===== src/rtl/regfile_datapath_pkg.sv =====
// Shared encodings for the register-file datapath: immediate formats and the
// width of the upper-immediate prefix register.
package regfile_datapath_pkg;

    localparam int UI_W = 10;

    typedef enum logic [2:0] {
        IMM_NONE = 3'd0,
        IMM_2RI  = 3'd1,
        IMM_RI   = 3'd2,
        IMM_UJ   = 3'd3,
        IMM_L    = 3'd4
    } imm_type_e;

endpackage


===== src/rtl/regfile_datapath_if.sv =====
// Bus bundle between the datapath and its controller: read/write ports,
// immediate inputs and the latched outputs.
interface regfile_datapath_if #(
    parameter int DATA_W = 16,
    parameter int ADDR_W = 3
);
    logic [ADDR_W-1:0] input_reg_readA_address;
    logic [ADDR_W-1:0] input_reg_readB_address;
    logic              input_reg_write;
    logic [ADDR_W-1:0] input_reg_write_address;
    logic [DATA_W-1:0] input_ALUOut;
    logic [DATA_W-1:0] input_MDR;
    logic              memToReg;
    logic [15:0]       input_instr;
    logic [2:0]        input_imm_type;
    logic              input_latch_en;
    logic [DATA_W-1:0] output_reg_A;
    logic [DATA_W-1:0] output_reg_B;
    logic [DATA_W-1:0] output_imm;
    logic              output_ui_valid;

    modport master (
        output input_reg_readA_address, input_reg_readB_address,
        output input_reg_write, input_reg_write_address,
        output input_ALUOut, input_MDR, memToReg,
        output input_instr, input_imm_type, input_latch_en,
        input  output_reg_A, output_reg_B, output_imm, output_ui_valid
    );

    modport slave (
        input  input_reg_readA_address, input_reg_readB_address,
        input  input_reg_write, input_reg_write_address,
        input  input_ALUOut, input_MDR, memToReg,
        input  input_instr, input_imm_type, input_latch_en,
        output output_reg_A, output_reg_B, output_imm, output_ui_valid
    );
endinterface


===== src/rtl/regfile_datapath_imm_gen.sv =====
// Immediate extraction plus the upper-immediate (L) prefix register that
// extends the next 2RI immediate.
module imm_gen
    import regfile_datapath_pkg::*;
#(
    parameter int DATA_W = 16
) (
    input  logic              clk,
    input  logic              rst,
    input  logic [15:0]       i_instr,
    input  logic [2:0]        i_imm_type,
    input  logic              i_latch_en,
    output logic [DATA_W-1:0] o_imm,
    output logic              o_ui_valid
);

    logic [DATA_W-1:0] r_imm;
    logic [UI_W-1:0]   r_ui;
    logic              r_ui_valid;

    logic [DATA_W-1:0] w_imm_next;
    logic [UI_W-1:0]   w_ui_next;
    logic              w_ui_valid_next;
    logic signed [15:0] w_prefixed;
    logic signed [5:0]  w_f2ri;
    logic signed [7:0]  w_fri;
    logic signed [9:0]  w_fuj;
    logic              w_unused_instr;

    assign w_prefixed     = {r_ui, i_instr[15:10]};
    assign w_f2ri         = i_instr[15:10];
    assign w_fri          = i_instr[15:8];
    assign w_fuj          = i_instr[15:6];
    assign w_unused_instr = ^i_instr[5:0];

    always_comb begin
        w_imm_next      = '0;
        w_ui_next       = r_ui;
        w_ui_valid_next = r_ui_valid;
        case (i_imm_type)
            IMM_2RI: begin
                // A pending L prefix is consumed by exactly one 2RI
                if (r_ui_valid) begin
                    w_imm_next      = DATA_W'(w_prefixed);
                    w_ui_valid_next = 1'b0;
                end else begin
                    w_imm_next = DATA_W'(w_f2ri);
                end
            end
            IMM_RI: w_imm_next = DATA_W'(w_fri);
            IMM_UJ: w_imm_next = DATA_W'(w_fuj);
            IMM_L: begin
                w_ui_next       = i_instr[15:6];
                w_ui_valid_next = 1'b1;
            end
            default: w_imm_next = '0;
        endcase
    end

    always_ff @(posedge clk or posedge rst) begin
        if (rst) begin
            r_imm      <= '0;
            r_ui       <= '0;
            r_ui_valid <= 1'b0;
        end else if (i_latch_en) begin
            r_imm      <= w_imm_next;
            r_ui       <= w_ui_next;
            r_ui_valid <= w_ui_valid_next;
        end
    end

    assign o_imm      = r_imm;
    assign o_ui_valid = r_ui_valid;

endmodule


===== src/rtl/regfile_datapath.sv =====
// Register file with MDR/ALU write mux, optional r0-hardwired-zero and
// write-to-read forwarding into the latched A/B operand registers.
module regfile_datapath
    import regfile_datapath_pkg::*;
#(
    parameter int DATA_W  = 16,
    parameter int ADDR_W  = 3,
    parameter int ZERO_R0 = 0,
    parameter int BYPASS  = 1
) (
    input  logic              CLK,
    input  logic              Reset,
    regfile_datapath_if.slave bus
);

    localparam int NREGS = 2 ** ADDR_W;

    logic [DATA_W-1:0] r_regs [NREGS];
    logic [DATA_W-1:0] r_reg_a;
    logic [DATA_W-1:0] r_reg_b;

    logic [DATA_W-1:0] w_wdata;
    logic              w_wr_en;
    logic [DATA_W-1:0] w_rd_a;
    logic [DATA_W-1:0] w_rd_b;

    assign w_wdata = bus.memToReg ? bus.input_MDR : bus.input_ALUOut;
    assign w_wr_en = bus.input_reg_write &&
                     !((ZERO_R0 != 0) && (bus.input_reg_write_address == '0));

    // w_wr_en already excludes r0 when it is hardwired, so forwarding never leaks into r0
    always_comb begin
        w_rd_a = r_regs[bus.input_reg_readA_address];
        if ((BYPASS != 0) && w_wr_en &&
            (bus.input_reg_readA_address == bus.input_reg_write_address))
            w_rd_a = w_wdata;
        if ((ZERO_R0 != 0) && (bus.input_reg_readA_address == '0))
            w_rd_a = '0;
    end

    always_comb begin
        w_rd_b = r_regs[bus.input_reg_readB_address];
        if ((BYPASS != 0) && w_wr_en &&
            (bus.input_reg_readB_address == bus.input_reg_write_address))
            w_rd_b = w_wdata;
        if ((ZERO_R0 != 0) && (bus.input_reg_readB_address == '0))
            w_rd_b = '0;
    end

    always_ff @(posedge CLK or posedge Reset) begin
        if (Reset) begin
            for (int i = 0; i < NREGS; i++)
                r_regs[i] <= '0;
        end else if (w_wr_en) begin
            r_regs[bus.input_reg_write_address] <= w_wdata;
        end
    end

    always_ff @(posedge CLK or posedge Reset) begin
        if (Reset) begin
            r_reg_a <= '0;
            r_reg_b <= '0;
        end else if (bus.input_latch_en) begin
            r_reg_a <= w_rd_a;
            r_reg_b <= w_rd_b;
        end
    end

    assign bus.output_reg_A = r_reg_a;
    assign bus.output_reg_B = r_reg_b;

    imm_gen #(
        .DATA_W(DATA_W)
    ) u_imm_gen (
        .clk       (CLK),
        .rst       (Reset),
        .i_instr   (bus.input_instr),
        .i_imm_type(bus.input_imm_type),
        .i_latch_en(bus.input_latch_en),
        .o_imm     (bus.output_imm),
        .o_ui_valid(bus.output_ui_valid)
    );

endmodule


===== src/flat_wrapper.sv =====
// flat-port wrapper written by rule: the top's interface ports become plain ports
module regfile_datapath_flat import regfile_datapath_pkg::*;
#(
    parameter int DATA_W  = 16,
    parameter int ADDR_W  = 3,
    parameter int ZERO_R0 = 0,
    parameter int BYPASS  = 1
)
  (CLK, Reset, bus_input_reg_readA_address, bus_input_reg_readB_address, bus_input_reg_write, bus_input_reg_write_address, bus_input_ALUOut, bus_input_MDR, bus_memToReg, bus_input_instr, bus_input_imm_type, bus_input_latch_en, bus_output_reg_A, bus_output_reg_B, bus_output_imm, bus_output_ui_valid);
  regfile_datapath_if #(.DATA_W(DATA_W), .ADDR_W(ADDR_W)) bus_i ();
  input  logic CLK;
  input  logic Reset;
  input wire logic [$bits(bus_i.input_reg_readA_address)-1:0] bus_input_reg_readA_address;
  input wire logic [$bits(bus_i.input_reg_readB_address)-1:0] bus_input_reg_readB_address;
  input wire logic [$bits(bus_i.input_reg_write)-1:0] bus_input_reg_write;
  input wire logic [$bits(bus_i.input_reg_write_address)-1:0] bus_input_reg_write_address;
  input wire logic [$bits(bus_i.input_ALUOut)-1:0] bus_input_ALUOut;
  input wire logic [$bits(bus_i.input_MDR)-1:0] bus_input_MDR;
  input wire logic [$bits(bus_i.memToReg)-1:0] bus_memToReg;
  input wire logic [$bits(bus_i.input_instr)-1:0] bus_input_instr;
  input wire logic [$bits(bus_i.input_imm_type)-1:0] bus_input_imm_type;
  input wire logic [$bits(bus_i.input_latch_en)-1:0] bus_input_latch_en;
  output wire logic [$bits(bus_i.output_reg_A)-1:0] bus_output_reg_A;
  output wire logic [$bits(bus_i.output_reg_B)-1:0] bus_output_reg_B;
  output wire logic [$bits(bus_i.output_imm)-1:0] bus_output_imm;
  output wire logic [$bits(bus_i.output_ui_valid)-1:0] bus_output_ui_valid;
  assign bus_i.input_reg_readA_address = bus_input_reg_readA_address;
  assign bus_i.input_reg_readB_address = bus_input_reg_readB_address;
  assign bus_i.input_reg_write = bus_input_reg_write;
  assign bus_i.input_reg_write_address = bus_input_reg_write_address;
  assign bus_i.input_ALUOut = bus_input_ALUOut;
  assign bus_i.input_MDR = bus_input_MDR;
  assign bus_i.memToReg = bus_memToReg;
  assign bus_i.input_instr = bus_input_instr;
  assign bus_i.input_imm_type = bus_input_imm_type;
  assign bus_i.input_latch_en = bus_input_latch_en;
  assign bus_output_reg_A = bus_i.output_reg_A;
  assign bus_output_reg_B = bus_i.output_reg_B;
  assign bus_output_imm = bus_i.output_imm;
  assign bus_output_ui_valid = bus_i.output_ui_valid;
  regfile_datapath #(.DATA_W(DATA_W), .ADDR_W(ADDR_W), .ZERO_R0(ZERO_R0), .BYPASS(BYPASS)) u_core (.CLK(CLK), .Reset(Reset), .bus(bus_i));
endmodule

===== config.mk =====
export PLATFORM = ihp-sg13g2
export DESIGN_NAME = regfile_datapath_flat
export DESIGN_NICKNAME = d
export VERILOG_FILES = /design/src/rtl/regfile_datapath_pkg.sv /design/src/rtl/regfile_datapath_if.sv /design/src/rtl/regfile_datapath_imm_gen.sv /design/src/rtl/regfile_datapath.sv /design/src/flat_wrapper.sv
export SDC_FILE = /design/constraint.sdc
export NUM_CORES = 1
export LEC_CHECK = 0
export BUFFER_PORTS_ARGS = -buffer_cell sg13g2_buf_2
export CORE_UTILIZATION = 55
export DETAILED_ROUTE_END_ITERATION = 10
export GPL_TIMING_DRIVEN = 0
export PLACE_DENSITY = 0.81
export SYNTH_ARGS = -nofsm -noshare
export SYNTH_HDL_FRONTEND = slang
export SYNTH_SLANG_ARGS = --single-unit
export TNS_END_PERCENT = 10

===== constraint.sdc =====
create_clock -name CLK -period 10.75 [get_ports CLK]
set_input_delay 2.15 -clock CLK [delete_from_list [all_inputs] [get_ports CLK]]
set_output_delay 2.15 -clock CLK [all_outputs]
set_load 0.03 [all_outputs]

# After elaboration in Yosys (flattened, before gate mapping)
# Index checks and enable logic that the tools add are counted.
[totals]
memories = 0
wordCells = 47
output_inout_bits = 49
latch_bits = 0
mem_bits_ro = 0
inputBits = 65
reg_bits = 187
ram_bits = 0
[op_classes]
n_reduce_logical = 6
order_cmp = 4
add_sub_neg = 0
n_bitwise = 3
n_shift = 0
mux = 15
mul = 0
div_mod_pow = 0
n_eq_ne = 6
[ops]
columns = ["cell", "count"]
rows = [
  ["16-bit 2-to-1 mux", 9],
  ["128-bit bitwise mux", 1],
  ["16-bit binary-select mux with 3-bit select", 2],
  ["16-bit demux with 3-bit select", 1],
  ["16-bit case mux with 3 select lines", 1],
  ["4-bit >= comparator (second input constant)", 3],
  ["3-bit NOT with 4-bit output", 3],
  ["3-bit by 2-bit equality test with 1-bit output (second input constant)", 2],
  ["3-bit equality test", 2],
  ["4-bit by 1-bit < comparator with 1-bit output (second input constant)", 1],
  ["2-bit AND reduction", 2],
  ["3-bit by 1-bit equality test with 1-bit output (second input constant)", 1],
  ["3-bit equality test (second input constant)", 1],
  ["1-bit logical AND", 3],
  ["1-bit case mux with 2 select lines", 1],
  ["2-bit nonzero test", 1],
]

# Depth between registers and ports, before layout
# Gate-level depths: netlist of run 1.
[logic_depth]
depth_word = 6
ltp_mapped = 7
depth_no_buf = 4

# By module
# Synthesis of run 1 repeated with hierarchy kept, for this count alone.
[hier_totals]
cells_unflattened = 879
hier_area_um2 = 18150.7
[modules_own_cells]
columns = ["mod", "cells_each", "instances", "area_each_um2", "seq_area_each_um2"]
rows = [
  ["regfile_datapath", 750, 1, 15685.5, 7838.2],
  ["imm_gen", 129, 1, 2465.2, 1322.7],
]

# Worst setup path after synthesis of run 1
# No wires, ideal clock.
[synth_path]
kind = "input-to-reg"
start = "input port bus_input_reg_readA_address[2]"
end = "register u_core.r_reg_a[0], in the netlist u_core.bus.output_reg_A[0]"
setup_time_ns = 0.119
t_required_ns = 10.631
path_buffers = 2
arrival_ns = 2.805
setup_slack_ns = 7.826
stages = 5
cell_sequence = "buf_8 -> buf_4 -> mux4_1 -> mux2_1 -> a21o_1"
[synth_via]
elab_chain_cells = 5
elab_cells_between_ends = 7
cone_classes = "eq/ne (1); mux (4); bitwise (1); reduce/logical (1)"
[synth_rtl]
columns = ["element", "line_no", "rtl"]
rows = [
  ["start: declaration", "flat_wrapper.sv:13", "input wire logic [$bits(bus_i.input_reg_readA_address)-1:0] bus_input_reg_readA_address;"],
  ["3-bit NOT with 4-bit output (implied by the code)", "regfile_datapath.sv:33", "w_rd_a = r_regs[bus.input_reg_readA_address];"],
  ["16-bit binary-select mux with 3-bit select", "regfile_datapath.sv:33", ""],
  ["16-bit 2-to-1 mux (implied by the code) (2 in series)", "regfile_datapath.sv:33", ""],
  ["16-bit 2-to-1 mux (*)", "regfile_datapath.sv:34", "if ((BYPASS != 0) && w_wr_en &&"],
  ["end signal: assignment", "regfile_datapath.sv:64", "r_reg_a <= w_rd_a;"],
  ["end: declaration", "regfile_datapath.sv:19", "logic [DATA_W-1:0] r_reg_a;"],
]
# Mark *: on every way between the ends. The rest lies on a longest branch, timed or not. The select of a mux whose other input is x is not followed.
# A chain may end at the register's enable or synchronous reset.

==> metrics.txt, run 1 <==
status complete, but fails checks; failing checks fanout limit; Tcrit/Tclk final 0.2916; Post-Synthesis Cells between 800 and 900; Max Clock Skew 0.004758 ns; peak supply drop approximately 1.1 mV; Antenna Cells 0; First-pass DRT Iterations 5; clock-pin slew on the worst setup and hold paths about 0.03 ns; CP Cell Sequence buf_2 > buf_8 > buf_1 > inv_4 > buf_1 > buf_1 > nand2_1 > o21ai_1 > a21o_1; max-fanout violation count 1; Root Driver buf_8; post-synthesis sequential area ratio 0.5085; Non-Filler Instances 1129; post_cts resized 0; Worst setup EP type flop; # H-tree levels 5; Total Nets Final between 1000 and 1500; Crit Path Max Fanout 8; Synth area leaders dfrbpq_1, mux4_1, a21oi_1; Synth Register Bits 187; via count between 8000 and 9000; CP bufs+invs 6; Worst Hold Class flop to flop; # rows 47; hold slack roughly 0.29 ns; initial drt markers roughly 860; final setup fails 0; first-pass GRT wire length about 67000 microns; antenna violations before repair 0; post-CTS setup buffer count 0; crit-path leading delay family buffers and inverters; largest net degree at the start of global routing 17; number of global-route vias before repair roughly 8400; clk sink count 187; WL/cell slightly above 40 microns; worst endpoint required time between 10 and 15 ns; Die Span Y 216.0 microns; Area Growth Syn to Fin 17.34%; syn_nets around 940; Core Util, Final 0.6593; Total Routing Usage GR 0.1316; tapcell count 0; Initial Util 0.5619; # IOs 114; Yosys Warn Count 1; post-DP HPWL ~35000 microns; top cell type's share of synthesized area 0.5085; IO Port Bufs 94; final hold vios 0; placed insts approximately 1100; Die Span X 216.0 microns; Max-cap violations 0; RD Place Congestion ~0.52; Fin Setup TNS 0 ns; final wirelength roughly 46000 microns; DIE AREA ~47000 sq um; drt via density 7.554; headroom to the max-slew limit 0.7885; critical path's slowest cell buf_1; core area about 32000 sq um; CTS tree done; Tot Pwr approximately 0.0022 W; CP Class input port to flop; CP arrival 3.39 ns; Mean Syn Cell Area between 20 and 25 sq um; cts bufs inserted 49; top cell type by total area after synthesis dfrbpq_1; Fillers around 1500; Worst path most repeated cell buf_1; Max Fclk 319.0 MHz; drt drc 0; clock buffer depth 3; crit path launch type input port; Distinct cells, synth 29; Max stage delay on crit path between 0.3 and 0.4 ns; Hold Buf Count CTS 0; fraction of layout cells with a size suffix above 1 0.2073; Pins Over Slew Limit 0; P_leak 854.9 nW; unrepaired setup endpoints after global routing false; worst slew pin tran 0.5304 ns; Tmin final 3.134 ns; PwrDens 102.9 nW/um^2; mapped cell area about 18000 sq um; total grt overflow 0; Worst-Skew Late Latency about 0.38 ns; remaining antenna violation count 0
==> metrics by stage <==
step                      cell area (sq um)  setup WS, ns
after CTS                             21140         7.640
after global routing                  21140         7.563
after detailed placement              19610         7.258
final                                 21140         7.616
after floorplan                       18020         5.219
after global placement                18870         3.933
==> power by group <==
group | total [W] | internal [W] | switching (W)
combinational | 0.000327 | 0.000159 | 0.000167
clock | 0.000670 | 0.000443 | 0.000226
sequential | 0.00118 | 0.00111 | 0.0000657
total | 0.00217 | 0.00171 | 0.000459
==> state kept, by name (all words and copies together) (netlist names) <==
signal,count
u_core.r_regs,128
u_core.u_imm_gen.o_ui_valid,1
u_core.bus.output_reg_A,16
u_core.u_imm_gen.o_imm,16
u_core.u_imm_gen.r_ui,10
u_core.bus.output_reg_B,16
==> final timing paths <==
kind / start / to / slack, ns / cells after the start
hold reg to reg: u_core.u_imm_gen.o_imm[4] / u_core.u_imm_gen.o_imm[4] / 0.29 / 2
min in group asynchronous: Reset / u_core.r_regs[66] / 2.39 / 4
hold / removal: u_core.u_imm_gen.o_imm[4] / u_core.u_imm_gen.o_imm[4] / 0.29 / 2
max in group asynchronous: Reset / u_core.r_regs[23] / 7.77 / 6
setup reg to reg: u_core.u_imm_gen.o_ui_valid / u_core.u_imm_gen.o_imm[13] / 9.77 / 5
setup / recovery: bus_input_latch_en / u_core.bus.output_reg_A[10] / 7.62 / 9
==> logic make-up (layout without fill, tap and decap cells) <==
group / count (synthesis) / count (layout) / share of synthesized area
AO/OA/AOI/OAI: 238 / 238 / 0.1280
AND/OR/NAND/NOR: 235 / 235 / 0.1029
flip-flops: 187 / 187 / 0.5085
multiplexers: 112 / 112 / 0.1837
buffers and inverters: 101 / 351 / 0.07211
XOR/XNOR: 6 / 6 / 0.004834
==> cell usage in the layout (no fill, tap or decap), types with 19 or more instances in the layout <==
cell	count
o21ai_1	91
buf_16	19
nand2_1	95
dfrbpq_1	187
a21o_1	35
mux2_1	48
nor2_1	87
mux4_1	64
buf_1	114
buf_2	135
a21oi_1	101
buf_8	47
buf_4	22
==> metal layers <==
| metal | GRT usage | vias up | wire length, microns |
|---|---|---|---|
| Metal1 | - | 3834 | - |
| Metal5 | 0 | - | 100 |
| Metal3 | 0.1987 | 550 | 19870 |
| Metal4 | 0.01291 | 18 | 4662 |
| Metal2 | 0.3295 | 4126 | 21630 |
==> Yosys cell counts, drive strengths merged <==
master / n
nor2: 92
xnor2: 6
nand2b: 11
nor4: 1
a21oi: 101
o21ai: 91
buf: 92
nor3: 2
dfrbpq: 187
nand3: 2
a21o: 35
mux4: 64
mux2: 48
or2: 4
nor2b: 17
nand4: 6
inv: 9
a22oi: 11
and2: 4
nand2: 96
==> area by class of cell <==
class | instances | area, sq um | share of cell area
Sequential cell | 187 | 9161 | 0.4333
Inverter | 9 | 54.43 | 0.002575
Clock inverter | 5 | 27.22 | 0.001287
Clock buffer | 49 | 1504 | 0.07115
Buffer | 92 | 1245 | 0.05887
Multi-Input combinational cell | 591 | 7557 | 0.3574
Timing Repair Buffer | 196 | 1593 | 0.07535
==> worst min-delay path, stage by stage (launching register included) <==
cell,delay [ns]
dfrbpq_1,0.17
nand2_1,0.04
o21ai_1,0.04
Power figures use the tool's default switching activity.
==> run 2: changes to the inputs <==
--- a/config.mk
+++ b/config.mk
@@ -5,11 +5,12 @@
 export SDC_FILE = /design/constraint.sdc
 export NUM_CORES = 1
 export LEC_CHECK = 0
+export ABC_AREA = 1
 export BUFFER_PORTS_ARGS = -buffer_cell sg13g2_buf_2
 export CORE_UTILIZATION = 55
 export DETAILED_ROUTE_END_ITERATION = 10
 export GPL_TIMING_DRIVEN = 0
-export PLACE_DENSITY = 0.81
+export PLACE_DENSITY = 0.8
 export SYNTH_ARGS = -nofsm -noshare
 export SYNTH_HDL_FRONTEND = slang
 export SYNTH_SLANG_ARGS = --single-unit
==> constraint.sdc (replaced) <==
create_clock -name CLK -period 3.15 [get_ports CLK]
set_input_delay 0.63 -clock CLK [delete_from_list [all_inputs] [get_ports CLK]]
set_output_delay 0.63 -clock CLK [all_outputs]
set_load 0.03 [all_outputs]
==> run 2 against run 1 <==
Effect of this change: the run still ends with fanout limit unresolved; area after synthesis rose by 16%; routed wire length is 17% higher; first-iteration DRC count grew 10%; combinational power rose to 3.7 times the previous value; clock-buffer cell count is the same; sequential share of layout area fell by 5.6 points; critical path depth increased by 2; critical endpoint is now u_core.bus.output_reg_B[0]; register-to-register slack worse by 7.6 ns.
==> metrics.txt, run 2 <==
status complete, but fails checks; failing checks fanout limit; mapped cell area 20950 sq um (+16%); remaining antenna violation count 0 (unchanged); Top reg by flops u_core.r_regs; Worst setup EP type flop; Tmin final around 1.7 ns; Area Growth Syn to Fin 15.96%; peak supply drop 6.187 mV (+460%); Mean Syn Cell Area 14.61 sq um (-29%); Post-synth top cells nand2_1, nand3_1, dfrbpq_1; Core Util, Final 0.6467 (-0.01268); # rows 51 (+8.5%); most used flip-flop cell after synthesis dfrbpq_1; most common cell after layout, fill and taps aside nand2_1; WL/cell 31.60 microns (-23%); final wirelength 54130 microns (+17%); clock-pin slew on the worst setup and hold paths 0.03 ns (about the same); top cell type's share of synthesized area 0.4373 (-0.07121); Max Clock Skew 0.01107 ns (+0.006311 ns); Final WS setup 1.436 ns (-6.179 ns); Synth Register Bits 187 (unchanged); drt drc 0 (unchanged); Distinct cells, synth 27 (-6.9%); fraction of layout cells with a size suffix above 1 0.2288 (+0.02158); post_cts resized 0 (unchanged); Root Driver buf_8; # IOs 114 (unchanged); Tot Pwr 0.007415 W (+240%); Total Routing Usage GR 0.1351 (+0.003471); CTS tree done; Initial Util 0.5577 (-0.004241); max reg flops 128 (unchanged); most frequent cells in the layout nand2_1, nand3_1, dfrbpq_1, buf_1, buf_2; headroom to the max-slew limit 0.8342 (+0.04572); max-fanout violation count 1 (unchanged); post-DP HPWL 43200 microns (+25%); Worst Hold Class flop to flop; RD Place Congestion 0.5366 (+2.3%); Pins Over Slew Limit 0 (unchanged); Fillers 1928 (+31%); syn_nets 1499 (+59%); Worst-Skew Late Latency 0.38 ns (about the same); worst slew pin tran 0.4157 ns (-0.1146 ns); core area 37570 sq um (+17%); Fin Setup TNS 0 ns (unchanged); Total Nets Final 1775 (+49%); CP bufs+invs 5 (-1); clk sink count 187 (unchanged); PwrDens 305.2 nW/um^2 (+200%); CP Class input port to flop; tapcell count 0 (unchanged); Yosys Warn Count 1 (unchanged); drt via density 6.422 (-15%); Antenna Cells 0 (unchanged); unrepaired setup endpoints after global routing false; top cell type by total area after synthesis dfrbpq_1; antenna violations before repair 0 (unchanged); Max Fclk between 500 and 600 MHz; largest net degree at the start of global routing 17 (unchanged); First-pass DRT Iterations 5 (unchanged); Post-Place Worst Slack 1.109 ns (-6.148 ns); Crit Path Max Fanout 8 (unchanged); placed insts 1659 (+54%); via count 11001 (+29%); most frequent cell after synthesis nand2_1; post-CTS setup buffer count 0 (unchanged); Die Span Y 230.2 microns (+6.6%); DRT Metal2 WL 24680 microns (+14%); P_leak 1007 nW (+18%); FF/Latch Area 9161 sq um (unchanged); final hold vios 0 (unchanged); IO Port Bufs 98 (+4.3%); cts bufs inserted 49 (unchanged); DIE AREA 52980 sq um (+14%); Non-Filler Instances 1713 (+52%); # H-tree levels 5 (unchanged); Max stage delay on crit path 0.30 ns (-0.02 ns); post-synthesis sequential area ratio 0.4373 (-0.07121); area taken by multi-input logic gates 8952 sq um (+18%); first-pass GRT wire length 80250 microns (+19%); Die Span X 230.2 microns (+6.6%); clock buffer depth 3 (unchanged); Hold Buf Count CTS 0 (unchanged); CP Cell Sequence buf_8 > buf_1 > xnor2_1 > nand2_1 > nor2_2 > buf_8 > buf_16 > buf_1 > a21oi_2 > nand2_2 > nand2_2; DR WL Metal4 4846 microns (+3.9%); Tcrit/Tclk final 0.5440; crit path launch type input port; final setup fails 0 (unchanged); number of global-route vias before repair 10941 (+31%); critical path's slowest cell buf_1; initial drt markers 950 (+10%); worst endpoint required time 3.41 ns (-7.60 ns); Post-Synthesis Cells 1434 (+63%); CP arrival 1.97 ns (-1.42 ns); total grt overflow 0 (unchanged); Synth area leaders dfrbpq_1, nand2_1, nand3_1; routed length on Metal3 24320 microns (+22%); Max-cap violations 0 (unchanged); crit-path leading delay family buffers and inverters
==> run 2: worst paths after layout <==
path,slack [ns],startpoint,endpoint,cells past startpoint
max reg2reg,2.18,u_core.u_imm_gen.o_ui_valid,u_core.u_imm_gen.o_imm[6],6
min,0.29,u_core.u_imm_gen.r_ui[1],u_core.u_imm_gen.r_ui[1],2
min in group asynchronous,0.75,Reset,u_core.r_regs[99],3
min reg2reg,0.29,u_core.u_imm_gen.r_ui[1],u_core.u_imm_gen.r_ui[1],2
max,1.44,bus_input_reg_readB_address[1],u_core.bus.output_reg_B[0],11
max in group asynchronous,1.67,Reset,u_core.bus.output_reg_A[5],6
==> run 2: cells by family after synthesis <==
kind of cell | count (synthesis) | synth area share
AOI/OAI and AO/OA | 229 | 0.1119
xor gates and xnor gates | 4 | 0.002771
buffers and inverters | 243 | 0.1354
DFF | 187 | 0.4373
muxes | 14 | 0.01212
and+or+nand+nor | 757 | 0.3005
==> run 2: cell type report <==
class	instances	area share
Sequential cell	187	0.3771
Multi-Input combinational cell	1004	0.3685
Buffer	111	0.08252
Timing Repair Buffer	225	0.07453
Clock buffer	49	0.06191
Inverter	132	0.03435
Clock inverter	5	0.001120
==> run 2: report_power, final <==
part           internal [W]  switching, W  total (W)
sequential          0.00375      0.000163    0.00392
clock               0.00151      0.000764    0.00228
combinational      0.000469      0.000752    0.00122
total               0.00573       0.00168    0.00741
==> run 2: tightest hold or removal path: cells and delay by family, from the launching register on <==
| kind | cells | cell delay (ns) |
|---|---|---|
| compound gates | 1 | 0.04 |
| flops | 1 | 0.17 |
| simple gates | 1 | 0.04 |
==> run 2: per-stage QoR <==
| step | hold slack (ns) | instance area [sq um] |
|---|---|---|
| global route | 0.3060 | 24290 |
| detailed placement | 0.2838 | 22760 |
| finish | 0.2902 | 24290 |
| floorplan | 0.2680 | 20950 |
| CTS | 0.2926 | 24290 |
| global placement | 0.2808 | 21840 |
==> run 2: routing by layer <==
| layer | vias up | part of all wire | track usage |
|---|---|---|---|
| Metal5 | - | 0.0053 | 0.001331 |
| Metal4 | 24 | 0.090 | 0.01329 |
| Metal3 | 626 | 0.45 | 0.2195 |
| Metal2 | 5012 | 0.46 | 0.3164 |
| Metal1 | 5339 | - | - |
